**src/rtl/apb_bldc_ctrl_if.sv**
```systemverilog
// apb_bldc_ctrl_if: APB bus bundle between the host and the BLDC controller
interface apb_bldc_ctrl_if #(
   parameter int DATA_WIDTH = 32,
   parameter int ADDR_WIDTH = 8
);
   logic                    psel;
   logic                    penable;
   logic                    pwrite;
   logic [ADDR_WIDTH-1:0]   paddr;
   logic [DATA_WIDTH-1:0]   pwdata;
   logic [DATA_WIDTH/8-1:0] pstrb;
   logic [DATA_WIDTH-1:0]   prdata;
   logic                    pready;
   logic                    pslverr;
   modport master (output psel, penable, pwrite, paddr, pwdata, pstrb, input prdata, pready, pslverr);
   modport slave (input psel, penable, pwrite, paddr, pwdata, pstrb, output prdata, pready, pslverr);
endinterface

```
**src/rtl/apb_bldc_ctrl.sv**
```systemverilog
// apb_bldc_ctrl: APB-programmed BLDC gate-drive controller with PWM, hall edge counting,
// stall/fault protection and a masked level interrupt.
module apb_bldc_ctrl #(
   parameter int DATA_WIDTH  = 32,
   parameter int ADDR_WIDTH  = 8,
   parameter int PWM_WIDTH   = 12,
   parameter int STALL_WIDTH = 24
) (
   input  logic           pclk,
   input  logic           preset_n,
   apb_bldc_ctrl_if.slave apb,
   input  logic [2:0]     hall_in,
   input  logic [5:0]     comm_pattern,
   output logic [5:0]     phase_enable,
   output logic           irq
);
   logic [4:0]             ctrl;
   logic [PWM_WIDTH-1:0]   duty, period, duty_act, period_act, pwm_cnt;
   logic [STALL_WIDTH-1:0] stall_lim, stall_tmr;
   logic [DATA_WIDTH-1:0]  edge_cnt, rdata;
   logic [2:0]             h1, h2, h3, irq_stat, irq_set, irq_clr, idx, conflict;
   logic [5:0]             drive;
   logic                   en, en_clr, access, err, wr, hall_edge, bad, stall, fault, stall_ev, fault_ev, pwm;
   logic                   unused;
   assign unused    = ^{apb.pstrb, apb.pwdata};
   assign en        = ctrl[0];
   assign access    = apb.psel & apb.penable & ~apb.pready;
   assign idx       = apb.paddr[4:2];
   assign err       = apb.paddr[1:0] != 2'b00 || apb.paddr > ADDR_WIDTH'(8'h18)
                      || (apb.pwrite && (idx == 3'd4 || idx == 3'd6));
   assign wr        = access & apb.pwrite & ~err;
   assign en_clr    = !en || (wr && idx == 3'd0 && !apb.pwdata[0]);
   assign irq_clr   = (wr && idx == 3'd5) ? apb.pwdata[2:0] : 3'b000;
   assign hall_edge = h2 != h3;
   // both the current and the previous synchronised sample must be illegal
   assign bad       = (&h2 | ~|h2) & (&h3 | ~|h3);
   assign stall_ev  = en & ~stall & stall_lim != '0 & stall_tmr == stall_lim;
   assign fault_ev  = en & ~fault & bad;
   assign irq_set   = {hall_edge & en, fault_ev, stall_ev};
   assign pwm       = pwm_cnt < duty_act;
   assign conflict  = comm_pattern[5:3] & comm_pattern[2:0];
   assign drive     = (!en || stall || fault) ? 6'b000000 : ctrl[1] ? 6'b000111
                    : {comm_pattern[5:3] & {3{pwm}} & ~conflict, comm_pattern[2:0] & ~conflict};
   always_comb begin
      rdata = '0;
      case (idx)
         3'd0:    rdata = DATA_WIDTH'(ctrl);
         3'd1:    rdata = DATA_WIDTH'(duty);
         3'd2:    rdata = DATA_WIDTH'(period);
         3'd3:    rdata = DATA_WIDTH'(stall_lim);
         3'd4:    rdata = DATA_WIDTH'({pwm_cnt, pwm, fault, stall, h2});
         3'd5:    rdata = DATA_WIDTH'(irq_stat);
         3'd6:    rdata = edge_cnt;
         default: rdata = '0;
      endcase
   end
   always_ff @(posedge pclk or negedge preset_n) begin
      if (!preset_n) begin
         apb.pready   <= 1'b0;
         apb.pslverr  <= 1'b0;
         apb.prdata   <= '0;
         ctrl         <= '0;
         duty         <= '0;
         period       <= '1;
         duty_act     <= '0;
         period_act   <= '1;
         pwm_cnt      <= '0;
         stall_lim    <= '0;
         stall_tmr    <= '0;
         edge_cnt     <= '0;
         h1           <= '0;
         h2           <= '0;
         h3           <= '0;
         irq_stat     <= '0;
         stall        <= 1'b0;
         fault        <= 1'b0;
         irq          <= 1'b0;
         phase_enable <= '0;
      end else begin
         apb.pready  <= access;
         apb.pslverr <= access & err;
         apb.prdata  <= (access & ~apb.pwrite & ~err) ? rdata : '0;
         if (wr && idx == 3'd0) ctrl <= apb.pwdata[4:0];
         if (wr && idx == 3'd1) duty <= apb.pwdata[PWM_WIDTH-1:0];
         if (wr && idx == 3'd2) period <= apb.pwdata[PWM_WIDTH-1:0];
         if (wr && idx == 3'd3) stall_lim <= apb.pwdata[STALL_WIDTH-1:0];
         h1 <= hall_in;
         h2 <= h1;
         h3 <= h2;
         // shadows move into the active set only at wrap, keeping each period intact
         if (pwm_cnt >= period_act) begin
            pwm_cnt    <= '0;
            duty_act   <= duty;
            period_act <= period;
         end else
            pwm_cnt <= pwm_cnt + PWM_WIDTH'(1);
         stall_tmr    <= (en_clr || hall_edge) ? '0
                       : (stall_lim != '0 && stall_tmr == stall_lim) ? stall_tmr : stall_tmr + STALL_WIDTH'(1);
         edge_cnt     <= en_clr ? '0 : edge_cnt + DATA_WIDTH'(hall_edge);
         stall        <= en_clr ? 1'b0 : stall | stall_ev;
         fault        <= en_clr ? 1'b0 : fault | fault_ev;
         irq_stat     <= (irq_stat & ~irq_clr) | irq_set;
         irq          <= |(irq_stat & ctrl[4:2]);
         phase_enable <= drive;
      end
   end
endmodule

```
**src/flat_wrapper.sv**
```systemverilog
// flat-port wrapper written by rule: the top's interface ports become plain ports
module apb_bldc_ctrl_flat 
#(
   parameter int DATA_WIDTH  = 32,
   parameter int ADDR_WIDTH  = 8,
   parameter int PWM_WIDTH   = 12,
   parameter int STALL_WIDTH = 24
)
  (pclk, preset_n, hall_in, comm_pattern, phase_enable, irq, apb_psel, apb_penable, apb_pwrite, apb_paddr, apb_pwdata, apb_pstrb, apb_prdata, apb_pready, apb_pslverr);
  apb_bldc_ctrl_if #(.DATA_WIDTH(DATA_WIDTH), .ADDR_WIDTH(ADDR_WIDTH)) apb_i ();
  input  logic pclk;
  input  logic preset_n;
  input  logic [2:0] hall_in;
  input  logic [5:0] comm_pattern;
  output logic [5:0] phase_enable;
  output logic irq;
  input wire logic [$bits(apb_i.psel)-1:0] apb_psel;
  input wire logic [$bits(apb_i.penable)-1:0] apb_penable;
  input wire logic [$bits(apb_i.pwrite)-1:0] apb_pwrite;
  input wire logic [$bits(apb_i.paddr)-1:0] apb_paddr;
  input wire logic [$bits(apb_i.pwdata)-1:0] apb_pwdata;
  input wire logic [$bits(apb_i.pstrb)-1:0] apb_pstrb;
  output wire logic [$bits(apb_i.prdata)-1:0] apb_prdata;
  output wire logic [$bits(apb_i.pready)-1:0] apb_pready;
  output wire logic [$bits(apb_i.pslverr)-1:0] apb_pslverr;
  assign apb_i.psel = apb_psel;
  assign apb_i.penable = apb_penable;
  assign apb_i.pwrite = apb_pwrite;
  assign apb_i.paddr = apb_paddr;
  assign apb_i.pwdata = apb_pwdata;
  assign apb_i.pstrb = apb_pstrb;
  assign apb_prdata = apb_i.prdata;
  assign apb_pready = apb_i.pready;
  assign apb_pslverr = apb_i.pslverr;
  apb_bldc_ctrl #(.DATA_WIDTH(DATA_WIDTH), .ADDR_WIDTH(ADDR_WIDTH), .PWM_WIDTH(PWM_WIDTH), .STALL_WIDTH(STALL_WIDTH)) u_core (.pclk(pclk), .preset_n(preset_n), .apb(apb_i), .hall_in(hall_in), .comm_pattern(comm_pattern), .phase_enable(phase_enable), .irq(irq));
endmodule
```
**config.mk**
```make
export PLATFORM = ihp-sg13g2
export DESIGN_NAME = apb_bldc_ctrl_flat
export DESIGN_NICKNAME = d
export VERILOG_FILES = /design/src/rtl/apb_bldc_ctrl_if.sv /design/src/rtl/apb_bldc_ctrl.sv /design/src/flat_wrapper.sv
export SDC_FILE = /design/constraint.sdc
export NUM_CORES = 1
export LEC_CHECK = 0
export BUFFER_PORTS_ARGS = -buffer_cell sg13g2_buf_1
export CORE_UTILIZATION = 54
export CTS_BUF_LIST = sg13g2_buf_4
export DETAILED_ROUTE_END_ITERATION = 7
export PLACE_DENSITY = 0.79
export SETUP_SLACK_MARGIN = 0.02
export SLEW_MARGIN = 40
export SYNTH_ARGS = -nofsm -noshare
export SYNTH_HDL_FRONTEND = slang
export SYNTH_SLANG_ARGS = --single-unit
```
**constraint.sdc**
```tcl
create_clock -name pclk -period 2.1 [get_ports pclk]
set_clock_uncertainty 0.2 [all_clocks]
set_input_delay 0.105 -clock pclk [delete_from_list [all_inputs] [get_ports pclk]]
set_output_delay 0.105 -clock pclk [all_outputs]
set_load 0.1 [all_outputs]
```
**ihp-sg13g2_excerpts/config.mk**
```make
# Some lines of ihp-sg13g2/config.mk
# A value set with ?= is a default, which the design's own settings replace.
export DONT_USE_CELLS += \
sg13g2_lgcp_1 \
sg13g2_sighold \
sg13g2_slgcp_1 \
sg13g2_dfrbp_2
export IO_PLACER_V ?= Metal2
export IO_PLACER_H ?= Metal3
export CORE_MARGIN ?= 17.5
export PLACE_DENSITY ?= 0.65
export MIN_ROUTING_LAYER    ?= Metal2
export MAX_ROUTING_LAYER    ?= Metal5
```
**ihp-sg13g2_excerpts/tech.lef**
```lef
# Some lines of ihp-sg13g2/lef/sg13g2_tech.lef
LAYER Metal2
  TYPE ROUTING ;
  DIRECTION VERTICAL ;
  PITCH 0.48 ;
  WIDTH 0.20 ;
END Metal2
LAYER Metal3
  TYPE ROUTING ;
  DIRECTION HORIZONTAL ;
  PITCH 0.42 ;
  WIDTH 0.20 ;
END Metal3
LAYER Metal4
  TYPE ROUTING ;
  DIRECTION VERTICAL ;
  PITCH 0.48 ;
  WIDTH 0.20 ;
END Metal4
LAYER Metal5
  TYPE ROUTING ;
  DIRECTION HORIZONTAL ;
  PITCH 0.42 ;
  WIDTH 0.20 ;
END Metal5
# Some lines of ihp-sg13g2/lef/sg13g2_stdcell.lef
SITE CoreSite
  CLASS CORE ;
  SIZE 0.48 BY 3.78 ;
END CoreSite
```
**ihp-sg13g2_excerpts/setRC.tcl**
```tcl
# Some lines of ihp-sg13g2/setRC.tcl
# Resistance in kohm and capacitance in pF, per um of wire. Final timing uses extracted values instead.
set_layer_rc -layer Metal2 -resistance 2.53519E-03 -capacitance 1.69121E-04
set_layer_rc -layer Metal3 -resistance 1.54329E-03 -capacitance 1.82832E-04
set_layer_rc -layer Metal4 -resistance 6.31424E-04 -capacitance 1.66454E-04
set_layer_rc -layer Metal5 -resistance 6.84051E-04 -capacitance 8.57431E-05
set_wire_rc -signal -resistance 2.07259E-03 -capacitance 1.73072E-04
set_wire_rc -clock -resistance 2.48603E-03 -capacitance 1.44812E-04
```
**ihp-sg13g2_excerpts/cells.lib**
```liberty
/* Parts of the Liberty data used for synthesis and timing (excerpt, values as in the source).
   Cells: for some kinds of gate, the type with the most instances after synthesis of run 1. Some
   cells of the worst setup path after synthesis of run 1 are included. Delay tables are given for
   some arcs of that path. The other tables are samples, cut to their first index points. Everything
   else is left out. */
/* ihp-sg13g2/lib/sg13g2_stdcell_typ_1p20V_25C.lib */
library (sg13g2_stdcell_typ_1p20V_25C) {
  delay_model : table_lookup;
  capacitive_load_unit (1,pf);
  leakage_power_unit : "1pW";
  time_unit : "1ns";
  voltage_unit : "1V";
  nom_temperature : 25;
  nom_voltage : 1.2;
  operating_conditions (sg13g2_stdcell_typ_1p20V_25C) {
    process : 1;
    temperature : 25;
    voltage : 1.2;
  }
  lu_table_template (TIMING_DELAY_7x7ds1) {
    variable_1 : input_net_transition;
    variable_2 : total_output_net_capacitance;
  }
  power_lut_template (passive_POWER_7x1ds1) {
    variable_1 : input_transition_time;
  }
  cell (sg13g2_buf_4) {
    area : 14.5152;
    pin (X) {
      direction : "output";
      function : "A";
      max_capacitance : 1.2;
      timing () {
        related_pin : "A";
        timing_sense : positive_unate;
        timing_type : combinational;
        cell_rise (TIMING_DELAY_7x7ds1) {
          index_1 ("0.0186, 0.0966, 0.174, 0.3294, 0.6408, 1.263, 2.5074");
          index_2 ("0.001, 0.0936, 0.156, 0.2592, 0.432, 0.72, 1.2");
          values ( \
            "0.0708627, 0.146472, 0.190494, 0.262318, 0.382614, 0.582578, 0.915767", \
            "0.112562, 0.189354, 0.233147, 0.305124, 0.425221, 0.625319, 0.958699", \
            "0.142069, 0.221334, 0.264958, 0.336668, 0.456993, 0.657009, 0.989728", \
            "0.186016, 0.270647, 0.313167, 0.384914, 0.504516, 0.704125, 1.03711", \
            "0.250398, 0.343617, 0.387176, 0.458528, 0.576566, 0.774763, 1.10751", \
            "0.343592, 0.452729, 0.497676, 0.567669, 0.685707, 0.882699, 1.21466", \
            "0.476174, 0.609273, 0.659483, 0.731131, 0.84833, 1.04444, 1.3752" \
          );
        }
      }
    }
    pin (A) {
      direction : "input";
      capacitance : 0.00370215;
    }
  }
  cell (sg13g2_dfrbpq_1) {
    area : 48.9888;
    cell_leakage_power : 510.516;
    pin (Q) {
      direction : "output";
      function : "IQ";
      max_capacitance : 0.3;
      timing () {
        related_pin : "CLK";
        timing_sense : non_unate;
        timing_type : rising_edge;
        cell_fall (TIMING_DELAY_7x7ds1) {
          index_1 ("0.0186, 0.0966, 0.174, 0.3294, 0.6408, 1.263, 2.5074");
          index_2 ("0.001, 0.0234, 0.039, 0.0648, 0.108, 0.18, 0.3");
          values ( \
            "0.154285, 0.209118, 0.243731, 0.300859, 0.396453, 0.555453, 0.820278", \
            "0.191894, 0.246853, 0.281603, 0.338701, 0.434144, 0.593605, 0.857955", \
            "0.217177, 0.272107, 0.306819, 0.363899, 0.459339, 0.618299, 0.883161", \
            "0.253708, 0.308658, 0.343414, 0.400468, 0.495945, 0.654813, 0.919667", \
            "0.304544, 0.359502, 0.394272, 0.451322, 0.546755, 0.705678, 0.97054", \
            "0.373717, 0.428682, 0.463415, 0.520528, 0.615938, 0.774976, 1.03977", \
            "0.460282, 0.51517, 0.549932, 0.607023, 0.702482, 0.861511, 1.12629" \
          );
        }
      }
    }
    pin (CLK) {
      direction : "input";
      capacitance : 0.00276968;
      internal_power () {
        rise_power (passive_POWER_7x1ds1) {
          index_1 ("0.0186, 0.0966, 0.174");
          values ( \
            "0.0110468, 0.0106605, 0.0106869" \
          );
        }
      }
    }
    pin (D) {
      direction : "input";
      capacitance : 0.00141962;
    }
    pin (RESET_B) {
      direction : "input";
      capacitance : 0.00508666;
    }
    ff (IQ,IQN) {
      clear : "RESET_B'";
      clocked_on : "CLK";
      next_state : "D";
    }
  }
  cell (sg13g2_mux2_1) {
    area : 18.144;
    cell_leakage_power : 246.339;
    pin (X) {
      direction : "output";
      function : "(!S*A0)+(S*A1)";
      max_capacitance : 0.3;
    }
    pin (A0) {
      direction : "input";
      capacitance : 0.00278055;
    }
    pin (A1) {
      direction : "input";
      capacitance : 0.00288461;
    }
    pin (S) {
      direction : "input";
      capacitance : 0.00505031;
    }
  }
  cell (sg13g2_nand2_1) {
    area : 7.2576;
    cell_leakage_power : 81.2456;
    pin (Y) {
      direction : "output";
      function : "!(A*B)";
      max_capacitance : 0.3;
    }
    pin (A) {
      direction : "input";
      capacitance : 0.00288593;
    }
    pin (B) {
      direction : "input";
      capacitance : 0.00297812;
    }
  }
  cell (sg13g2_nor2_1) {
    area : 7.2576;
    cell_leakage_power : 82.9235;
    pin (Y) {
      direction : "output";
      function : "!(A+B)";
      max_capacitance : 0.3;
    }
    pin (A) {
      direction : "input";
      capacitance : 0.00304068;
    }
    pin (B) {
      direction : "input";
      capacitance : 0.00291906;
    }
  }
}
```
Use of the excerpt's cells after synthesis of run 1:

Instances and area
* dfrbpq_1: count 200, area of all instances 9797.8 µm²
* nor2_1: count 135, area of all instances 979.8 µm²
* mux2_1: count 74, area of all instances 1342.7 µm²
* nand2_1: count 55, area of all instances 399.2 µm²
* buf_4: count 3, area of all instances 43.5 µm²
* other types (27): count 432, area of all instances 4594.4 µm²
* all cells: count 899, area of all instances 17157.3 µm²

Worst setup path after synthesis of run 1, arc by arc:

No wires, ideal clock.

* kind: reg2reg
* clock arrival at the launching flip-flop: 0.0000 ns

Arc by arc
* dfrbpq_1: timing arc CLK to Q, edge in and out rise to fall, input transition 0.0000 ns, fanout 5, output load 0.0156 pF, cell delay 0.1810 ns, arrival at the output 0.1810 ns
* xnor2_1: timing arc A to Y, edge in and out fall to fall, input transition 0.0563 ns, fanout 2, output load 0.0053 pF, cell delay 0.1071 ns, arrival at the output 0.2880 ns
* and3_1: timing arc C to X, edge in and out fall to fall, input transition 0.0558 ns, fanout 1, output load 0.0036 pF, cell delay 0.0942 ns, arrival at the output 0.3822 ns
* buf_4: timing arc A to X, edge in and out fall to fall, input transition 0.0248 ns, fanout 4, output load 0.0148 pF, cell delay 0.0750 ns, arrival at the output 0.4572 ns
* nor4_2: timing arc A to Y, edge in and out fall to rise, input transition 0.0266 ns, fanout 5, output load 0.0164 pF, cell delay 0.2064 ns, arrival at the output 0.6636 ns
* nand4_1: timing arc C to Y, edge in and out rise to fall, input transition 0.2008 ns, fanout 4, output load 0.0169 pF, cell delay 0.2652 ns, arrival at the output 0.9288 ns
* nor3_2: timing arc B to Y, edge in and out fall to rise, input transition 0.2261 ns, fanout 4, output load 0.0139 pF, cell delay 0.1749 ns, arrival at the output 1.1037 ns
* and4_1: timing arc D to X, edge in and out rise to rise, input transition 0.1424 ns, fanout 1, output load 0.0039 pF, cell delay 0.1905 ns, arrival at the output 1.2942 ns
* buf_4: timing arc A to X, edge in and out rise to rise, input transition 0.0429 ns, fanout 4, output load 0.0139 pF, cell delay 0.0944 ns, arrival at the output 1.3886 ns
* and4_1: timing arc D to X, edge in and out rise to rise, input transition 0.0323 ns, fanout 1, output load 0.0039 pF, cell delay 0.1552 ns, arrival at the output 1.5437 ns
* buf_4: timing arc A to X, edge in and out rise to rise, input transition 0.0425 ns, fanout 4, output load 0.0144 pF, cell delay 0.0946 ns, arrival at the output 1.6384 ns
* nand4_1: timing arc D to Y, edge in and out rise to fall, input transition 0.0328 ns, fanout 1, output load 0.0050 pF, cell delay 0.1200 ns, arrival at the output 1.7584 ns
* xor2_1: timing arc B to X, edge in and out fall to fall, input transition 0.0978 ns, fanout 1, output load 0.0055 pF, cell delay 0.1249 ns, arrival at the output 1.8833 ns
* nor2_2: timing arc B to Y, edge in and out fall to rise, input transition 0.0652 ns, fanout 1, output load 0.0014 pF, cell delay 0.0447 ns, arrival at the output 1.9280 ns

* data arrival time: 1.9280 ns
* data required time: 1.7799 ns
* path slack: -0.1480 ns

==> run_results.csv, run 1 <==
group,metric,value,unit
finish,area_growth_syn_to_layout,18.9,%
min_path,hp-start,"u_core.h1[1]",
logic_synthesis,syn-num-nets,957,
pwr,power_density,356,nW/um^2
drt,ant_nets,0,
floorplanning,coreArea,30900,sq um
placed_design,placed_area,18600,sq um
drt,drc,0,
pwr,leakage,0.787,uW
pwr,pwr-share-seq,71.3,%
logic_synthesis,synth_area,17200,sq um
drt,wl_per_cell,29.0,um
grt,grt_util_all_layers,9.98,%
logic_synthesis,synthTopCellsByCount,"dfrbpq_1, nor2_1, mux2_1",
finish,multi_input_area,6870,sq um
floorplanning,start_util,55.6,%
min_path,hold_class,"flop to flop",
timing,drv_fanout,1,
timing,setup_tns,0,ps
clock_network,clock_latency,410,ps
status,status,"finished with violations",
logic_synthesis,yosys.area.top_type,"dfrbpq_1",
floorplanning,die_height,213,um
worst_setup_path,critPathMaxFanout,8,
drt,dr.pass1.iters,5,
timing,grt_setup_unrepaired,"yes",
grt,grt_pass1_vias,7484,
min_path,min_path_cells,0,
worst_setup_path,r2r-start,"u_core.pwm_cnt[1]",
timing,slew_headroom,82.2,%
clock_network,cts_tree,"built",
floorplanning,taps,0,
finish,nFillCells,1409,
pwr,comb_power_share,4.2,%
logic_synthesis,synth_seq_cells,200,
floorplanning,row_count,46,
timing,max_slew.worst_pin.slew,447,ps
clock_network,clockBufferDepth,3,
worst_setup_path,reg2reg_depth,16,
placed_design,gp_congestion,0.527,
grt,globalRoutemetal4Util,0.583,%
worst_setup_path,r2r_end,"u_core.duty_act[0]",
min_path,holdPathEnd,"u_core.h2[1]",
finish,diodes,0,
floorplanning,die_w,213,um
drt,drtIter0Drc,528,
logic_synthesis,synth_cells,899,
placed_design,port_buffers,86,
clock_network,cts-root-buf,"buf_4",
logic_synthesis,synth_top_area_share,57.1,%
worst_setup_path,critPathRequiredTime,2190,ps
finish,stdcell_area,20400,sq um
logic_synthesis,synth_sequential_area_ratio,57.1,%
pwr,internal_power,6160,uW
clock_network,path_clk_slew,50,ps
worst_setup_path,path_class,"flop to flop",
flow_run,maxCapViolations,0,
pwr,p_clk_share,24.5,%
grt,gr-max-usage-layer,"Metal2",
timing,finalCritPeriodShare,97.1,%
floorplanning,dieArea,45500,sq um
worst_setup_path,regToRegSetupSlack,60,ps
drt,via_per_inst,6.36,
grt,grt_overflow,0,
grt,grt_max_degree,17,
logic_synthesis,synth.most_common_cell,"dfrbpq_1",
pwr,swShare,15.1,%
clock_network,htreeDepth,5,
grt,antenna_found_initial,0,
grt,gr-usage-metal2,25.9,%
floorplanning,ios,99,
logic_synthesis,synth_ff_type,"dfrbpq_1",
clock_network,cts_buffers,49,
logic_synthesis,synth.avg_cell_area,19.1,sq um
timing,setup_viol,0,
finish,layout-drive-gt1-share,8.16,%
status,violations,"fanout limit",
finish,nNetsFinal,1240,
logic_synthesis,synthDistinctLibCells,32,
logic_synthesis,synth_area_leaders,"dfrbpq_1, mux2_1, nor2_1",
logic_synthesis,yosysWarningCount,1,
grt,metal3_usage,14.7,%
pwr,p_switching,1100,uW
timing,hold_viol,0,
worst_setup_path,startpoint_type,"flop",
timing,period_minus_slack,2040,ps
finish,seq_area,9820,sq um
placed_design,place_hpwl,25.1,mm
drt,num_vias,7566,
timing,fmax,490,MHz
timing,slew_violations,0,
worst_setup_path,cp.arrival,2130,ps
worst_setup_path,worst_setup_path_end_kind,"flop",
drt,drt-total-wl,34.5,mm
pwr,peakVddDrop,5760,uV
clock_network,clock-sinks,200,
grt,grt_pass1_wl,51.9,mm
-- power groups by stage --
stage	Clock, uW	Sequential, uW	Combinational (uW)
floorplan	0	5250	95.9
global placement	0	5250	231
detailed placement	0	5250	237
CTS	1780	5180	293
global route	1940	5170	326
finish	1780	5180	302
-- repair_timing --
action	in CTS	in global routing
cloned	0	0
pin swaps	2	23
hold endpoints to repair	89	1
hold buffers	48	1
resized for setup	3	27
setup endpoints to repair	11	61
setup buffers	0	8
-- critical path: stages, from the launching register on --
cell and delay, ps:
dfrbpq_2 190, or2_1 110, a21oi_2 90, buf_1 100
a221oi_1 50, nor4_2 120, buf_2 110, o21ai_1 90
buf_1 90, a22oi_1 80, o21ai_1 100, o21ai_1 60
nand3_1 120, buf_8 120, buf_16 80, buf_16 70
mux2_1 120
-- sequential cells by signal, summed over array words and instances, names as in the netlist --
register	cells
u_core.ctrl	5
u_core.apb.prdata	32
u_core.fault	1
u_core.phase_enable	6
u_core.stall_tmr	24
u_core.edge_cnt	32
u_core.stall_lim	24
u_core.duty	12
u_core.pwm_cnt	12
u_core.h3	3
u_core.apb.pready	1
u_core.period	12
u_core.period_act	12
u_core.h1	3
u_core.stall	1
u_core.duty_act	12
u_core.irq_stat	3
u_core.h2	3
u_core.irq	1
u_core.apb.pslverr	1
-- kinds of logic after synthesis --
| group | after synthesis | synth area share (%) |
|---|---|---|
| xor gates and xnor gates | 95 | 8.04 |
| buffers and inverters | 87 | 3.53 |
| DFF | 200 | 57.1 |
| AOI/OAI and AO/OA | 109 | 6.45 |
| and+or+nand+nor | 331 | 16.4 |
| muxes | 77 | 8.49 |
-- per-layer routing --
layer   vias to the layer above  routed length (um)
Metal4                        2                1730
Metal1                     3806                   -
Metal3                      253               14100
Metal2                     3505               18700
Metal5                        -                   5
-- cell type report --
class / instances / area share [%]
clock buffers: 49 / 3.49
flip-flops and latches: 200 / 48.1
clock inverters: 9 / 0.240
multi-input cells: 612 / 33.7
inverters: 32 / 0.854
repair buffers: 287 / 13.6
-- cell usage in the layout, fill, tap and decap left out, types with 8 or more instances in the layout --
cell type / instances
a21oi_1: 33
a221oi_1: 8
a22oi_1: 38
and2_1: 28
buf_1: 218
buf_2: 11
buf_4: 50
dfrbpq_1: 190
dfrbpq_2: 10
dlygate4sd3_1: 49
inv_1: 41
mux2_1: 74
nand2_1: 55
nand3_1: 27
nand4_1: 13
nor2_1: 134
nor3_1: 15
nor4_2: 10
o21ai_1: 26
xnor2_1: 42
xor2_1: 53
-- worst max-delay path by stage --
stage                         startpoint                    to  slack [ps]  cells after the start
floorplan                   u_core.h2[1]   u_core.edge_cnt[31]         -10                     13
global placement    u_core.period_act[1]  u_core.period_act[0]          40                     14
detailed placement  u_core.stall_lim[23]  u_core.stall_tmr[22]          -4                     11
CTS                 u_core.stall_lim[23]  u_core.stall_tmr[23]          20                     11
global route                u_core.h3[0]   u_core.edge_cnt[31]         -70                     11
finish                 u_core.pwm_cnt[1]    u_core.duty_act[0]          60                     16
-- per-stage QoR --
step	utilization (%)	total power [uW]	setup WS, ps	hold slack [ps]	instances
2_1_floorplan	-	5350	-12.4	-62.8	899
3_3_place_gp	60.2	5480	38.0	-14.9	1074
3_5_place_dp	60.2	5480	-3.68	-9.88	1074
4_1_cts	65.3	7250	21.1	4.42	1180
5_1_grt	66.0	7440	-68.2	0.109	1189
6_report	66.0	7260	60.0	5.74	1189
No activity file was read; power rests on OpenSTA's default activity.
==> run 2, diff against run 1 <==
--- a/config.mk
+++ b/config.mk
@@ -6,10 +6,10 @@
 export NUM_CORES = 1
 export LEC_CHECK = 0
 export BUFFER_PORTS_ARGS = -buffer_cell sg13g2_buf_1
-export CORE_UTILIZATION = 54
+export CORE_UTILIZATION = 49
 export CTS_BUF_LIST = sg13g2_buf_4
 export DETAILED_ROUTE_END_ITERATION = 7
-export PLACE_DENSITY = 0.79
+export PLACE_DENSITY = 0.7
 export SETUP_SLACK_MARGIN = 0.02
 export SLEW_MARGIN = 40
 export SYNTH_ARGS = -nofsm -noshare
==> constraint.sdc (replaced) <==
create_clock -name pclk -period 2.54 [get_ports pclk]
set_clock_uncertainty 0.2 [all_clocks]
set_input_delay 0.127 -clock pclk [delete_from_list [all_inputs] [get_ports pclk]]
set_output_delay 0.127 -clock pclk [all_outputs]
set_load 0.1 [all_outputs]
==> run 2 against run 1 <==
Against the previous run: count of clock-buffer cells in the layout unchanged; combinational power decreased by 24%; die area increased by 8.5%; utilization decreased by 9.2 points; sequential share of layout area increased by 1.8 points; fmax decreased by 13%; largest power group unchanged; the flow finishes with violations (hold timing, fanout limit); global-route usage decreased by 1.1 points; cell count decreased by 5.0%; largest cell class unchanged.
==> run_results.csv, run 2 (synthesis gave the netlist of run 1 again) <==
group,metric,value,unit
timing,fmax,429,MHz
worst_setup_path,worst_setup_path_end_kind,"flop",
timing,setup_viol,0,
finish,final_cell_mix,"dfrbpq_1, buf_1, nor2_1",
grt,grt_max_degree,17,
flow_run,maxCapViolations,0,
finish,area_growth_syn_to_layout,14.5,%
timing,grt_setup_unrepaired,"no",
clock_network,clock_latency,400,ps
drt,drtIter0Drc,411,
min_path,hold_class,"flop to flop",
min_path,min_path_cells,0,
clock_network,post-cts-setup-buffers,0,
timing,finalCritPeriodShare,91.8,%
min_path,holdPathEnd,"u_core.h2[2]",
clock_network,path_clk_slew,40,ps
finish,mostFrequentLayoutCell,"dfrbpq_1",
timing,max_slew.worst_pin.slew,436,ps
clock_network,clock-sinks,200,
drt,num_vias,6973,
finish,layout-drive-gt1-share,5.13,%
floorplanning,start_util,49.6,%
placed_design,place_hpwl,24.5,mm
floorplanning,coreArea,34600,sq um
grt,grt_pass1_wl,50.2,mm
worst_setup_path,regToRegSetupSlack,210,ps
grt,grt_pass1_vias,7212,
placed_design,pre_cts_slack,131,ps
clock_network,cts-root-buf,"buf_4",
clock_network,clockBufferDepth,3,
worst_setup_path,r2r-start,"u_core.pwm_cnt[4]",
placed_design,port_buffers,86,
floorplanning,dieArea,49300,sq um
drt,drc,0,
timing,setup_slack,207,ps
timing,slew_violations,0,
floorplanning,ios,99,
timing,period_minus_slack,2330,ps
worst_setup_path,setup.worst_path.start,"u_core.pwm_cnt[4]",
timing,slew_headroom,82.6,%
clock_network,htreeDepth,5,
drt,ant_nets,0,
grt,grt_util_all_layers,8.85,%
drt,dr.pass1.iters,4,
timing,timing.hold.ws,-1.16,ps
finish,nNetsFinal,1182,
grt,grt_overflow,0,
pwr,peakVddDrop,3940,uV
floorplanning,die_w,222,um
pwr,leakage,1.04,uW
floorplanning,taps,0,
status,status,"finished with violations",
worst_setup_path,critPathMaxFanout,8,
timing,hold_viol,1,
clock_network,cts_tree,"built",
worst_setup_path,r2r_end,"u_core.period_act[6]",
clock_network,cts_buffers,49,
finish,diodes,0,
drt,via_per_inst,6.17,
worst_setup_path,startpoint_type,"flop",
timing,drv_fanout,1,
placed_design,gp_congestion,0.480,
worst_setup_path,critPathRequiredTime,2620,ps
grt,antenna_found_initial,0,
status,violations,"hold timing, fanout limit",
pwr,power_density,304,nW/um^2
drt,wl_per_cell,28.7,um
floorplanning,row_count,49,
worst_setup_path,path_class,"flop to flop",
finish,reg_top3,"u_core.apb.prdata (32), u_core.edge_cnt (32)",
min_path,hp-start,"u_core.h1[2]",
worst_setup_path,reg2reg_depth,13,
timing,setup_tns,0,ps
drt,drt-total-wl,32.4,mm
floorplanning,die_height,222,um
worst_setup_path,cp.arrival,2410,ps
## run 2: metal layers
metal	share of wire (%)	wire [um]	GRT usage, %	up-vias
Metal5	0	0	0	-
Metal4	3.5	1140	0.231	0
Metal3	42	13600	13.5	173
Metal2	54	17700	22.6	3128
Metal1	-	-	-	3672
## run 2: worst max-delay path: stages (launching register included)
cell	delay [ps]
dfrbpq_1	210
buf_1	200
nand2_1	110
a221oi_1	150
nor4_1	110
o21ai_1	160
a21oi_1	140
nor4_1	180
o21ai_1	100
nand3_1	60
buf_1	160
buf_2	120
buf_2	140
mux2_1	180
## run 2: timing repair
item                                    in CTS  in global routing
endpoints found under the setup margin       0                  8
hold buffers                                53                  0
resized for setup                            0                  1
hold endpoints to repair                    82                  0
## run 2: how the worst max path moves through the flow
stage,end,slack (ps),depth (start not counted)
2_1_floorplan,u_core.edge_cnt[31],290,13
3_3_place_gp,u_core.period_act[1],290,12
3_5_place_dp,u_core.period_act[6],130,13
4_1_cts,u_core.period_act[6],100,13
5_1_grt,u_core.duty_act[8],30,13
6_report,u_core.period_act[6],210,13
## run 2: cell type report
class | count | area [sq um]
clock buffers | 49 | 711
clock inverters | 8 | 43.5
fillers | 1799 | 14900
inverters | 32 | 174
multi-input cells | 612 | 6760
flip-flops and latches | 200 | 9800
repair buffers | 229 | 2160
## run 2: where the power goes
group | switching (uW) | internal, uW
Combinational | 130 | 101
Sequential | 17.6 | 4260
Clock | 739 | 717
Total | 886 | 5080
## run 2: metrics by stage
step | cells | power, uW | util, % | cell area, sq um
floorplan | 899 | 4420 | - | 17200
global placement | 1019 | 4520 | 52.1 | 18000
detailed placement | 1020 | 4520 | 52.1 | 18000
CTS | 1130 | 5980 | 56.8 | 19600
global route | 1130 | 6130 | 56.8 | 19600
finish | 1130 | 5970 | 56.8 | 19600
==> run 3, diff against run 2 <==
--- a/config.mk
+++ b/config.mk
@@ -6,10 +6,12 @@
 export NUM_CORES = 1
 export LEC_CHECK = 0
 export BUFFER_PORTS_ARGS = -buffer_cell sg13g2_buf_1
+export CELL_PAD_IN_SITES_DETAIL_PLACEMENT = 1
+export CELL_PAD_IN_SITES_GLOBAL_PLACEMENT = 1
 export CORE_UTILIZATION = 49
 export CTS_BUF_LIST = sg13g2_buf_4
 export DETAILED_ROUTE_END_ITERATION = 7
-export PLACE_DENSITY = 0.7
+export PLACE_DENSITY_LB_ADDON = 0.1
 export SETUP_SLACK_MARGIN = 0.02
 export SLEW_MARGIN = 40
 export SYNTH_ARGS = -nofsm -noshare
==> run 3 against run 2 <==
Against the previous run: total power up 0.40%; the run ends with fanout limit unresolved; sequential share of layout area up 0.083 points; largest power group unchanged; design area down 0.17%.
==> run_results.csv, run 3 (synthesis gave the netlist of run 1 again) <==
group,metric,value,unit
status,status,"finished with violations",
status,violations,"fanout limit",
timing,hold_viol,0,
pwr,power_density,306,nW/um^2
worst_setup_path,critPathRequiredTime,2630,ps
clock_network,postCtsResizedCells,0,
clock_network,clock-sinks,200,
clock_network,cts-root-buf,"buf_4",
worst_setup_path,path_cells,"xnor2_1, and3_1, nor4_2, nand4_1, nor3_2, and4_1, and4_1, nand4_1, xor2_1, nor2_2",
drt,wl_per_cell,33.1,um
finish,reg_top3,"u_core.apb.prdata (32), u_core.edge_cnt (32)",
worst_setup_path,startpoint_type,"flop",
finish,nNetsFinal,1179,
floorplanning,start_util,49.6,%
grt,globalRoutemetal4Util,0.196,%
timing,setup_viol,0,
drt,drt-total-wl,37.3,mm
min_path,min_path_cells,4,
timing,max_slew.worst_pin.slew,445,ps
min_path,hold_class,"primary input to flop",
worst_setup_path,setup.worst_path.start,"u_core.h2[2]",
grt,grt_util_all_layers,10.1,%
floorplanning,row_count,49,
grt,grt_overflow,0,
finish,nFillCells,2171,
timing,setup_slack,218,ps
timing,period_minus_slack,2320,ps
worst_setup_path,crit_slowest_cell,"and4_1",
floorplanning,ios,99,
clock_network,cts_buffers,49,
grt,grt_pass1_vias,7715,
finish,final_cell_mix,"dfrbpq_1, buf_1, nor2_1",
placed_design,place_hpwl,28.2,mm
worst_setup_path,cp_slowest_stage_delay,270,ps
grt,metal3_usage,14.6,%
clock_network,htreeDepth,5,
worst_setup_path,path_class,"flop to flop",
clock_network,post-cts-setup-buffers,0,
finish,diodes,0,
clock_network,ctsHoldBuffers,53,
drt,drtIter0Drc,372,
timing,slew_headroom,82.3,%
drt,ant_nets,0,
finish,multi_input_area,6760,sq um
worst_setup_path,worst_setup_path_end_kind,"flop",
pwr,leakage,0.933,uW
floorplanning,taps,0,
finish,layout-drive-gt1-share,4.88,%
grt,gr-usage-metal2,26.9,%
timing,setup_tns,0,ps
timing,fmax,431,MHz
timing,grt_setup_unrepaired,"no",
flow_run,maxCapViolations,0,
floorplanning,coreArea,34600,sq um
timing,finalCritPeriodShare,91.4,%
finish,area_growth_syn_to_layout,14.3,%
drt,drc,0,
worst_setup_path,cp.arrival,2410,ps
grt,grt_pass1_wl,57.3,mm
min_path,hp-start,"apb_paddr[3]",
min_path,holdPathEnd,"u_core.apb.prdata[11]",
worst_setup_path,r2r_end,"u_core.edge_cnt[31]",
grt,antenna_found_initial,0,
placed_design,gp_congestion,0.453,
drt,via_per_inst,6.51,
finish,seq_area,9800,sq um
floorplanning,dieArea,49300,sq um
placed_design,pre_cts_slack,232,ps
floorplanning,die_w,222,um
grt,grt_max_degree,17,
grt,gr-max-usage-layer,"Metal2",
worst_setup_path,critPathMaxFanout,5,
timing,drv_fanout,1,
worst_setup_path,reg2reg_depth,10,
placed_design,port_buffers,86,
drt,num_vias,7341,
clock_network,clock_latency,420,ps
floorplanning,die_height,222,um
drt,dr.pass1.iters,5,
finish,mostFrequentLayoutCell,"dfrbpq_1",
worst_setup_path,r2r-start,"u_core.h2[2]",
worst_setup_path,regToRegSetupSlack,220,ps
clock_network,clockBufferDepth,3,
clock_network,path_clk_slew,40,ps
clock_network,cts_tree,"built",
timing,slew_violations,0,
pwr,peakVddDrop,10100,uV
## run 3: where the power goes
part	internal, uW	switching, uW	total, uW
sequential	4260	18.4	4280
clock	717	758	1480
combinational	101	135	236
total	5080	911	5990
## run 3: worst max-delay path: cells and delay by family, from the launching register on
kind          cells  cell delay [ps]
xor+xnor          2              260
flops             1              230
simple gates      8             1520
## run 3: through the flow
step | cells | cell area [sq um] | power, uW | hold WS, ps | utilization [%]
floorplan | 899 | 17200 | 4420 | -40.8 | -
CTS | 1127 | 19600 | 6010 | 23.3 | 56.7
global placement | 1017 | 18000 | 4520 | -15.7 | 52.0
detailed placement | 1017 | 18000 | 4530 | -15.2 | 52.0
finish | 1127 | 19600 | 5990 | 45.4 | 56.7
global route | 1127 | 19600 | 6160 | 18.5 | 56.7
## run 3: final cells by class
class                   instances  area share [%]
clock buffers                  49            3.63
multi-input cells             612            34.4
flip-flops and latches        200            50.0
inverters                      32           0.888
repair buffers                226            10.8
clock inverters                 8           0.222
## run 3: worst max-delay path by stage
| stage | end | slack, ps | cells after the start |
|---|---|---|---|
| after floorplan | u_core.edge_cnt[31] | 290 | 13 |
| after global placement | u_core.edge_cnt[31] | 280 | 10 |
| after detailed placement | u_core.edge_cnt[31] | 230 | 10 |
| after CTS | u_core.edge_cnt[31] | 200 | 10 |
| after global routing | u_core.duty_act[4] | 50 | 12 |
| final | u_core.edge_cnt[31] | 220 | 10 |
## run 3: metal layers
metal / up-vias / wire, um
Metal5: - / 0
Metal3: 134 / 14900
Metal2: 3525 / 21500
Metal4: 0 / 988
Metal1: 3682 / -
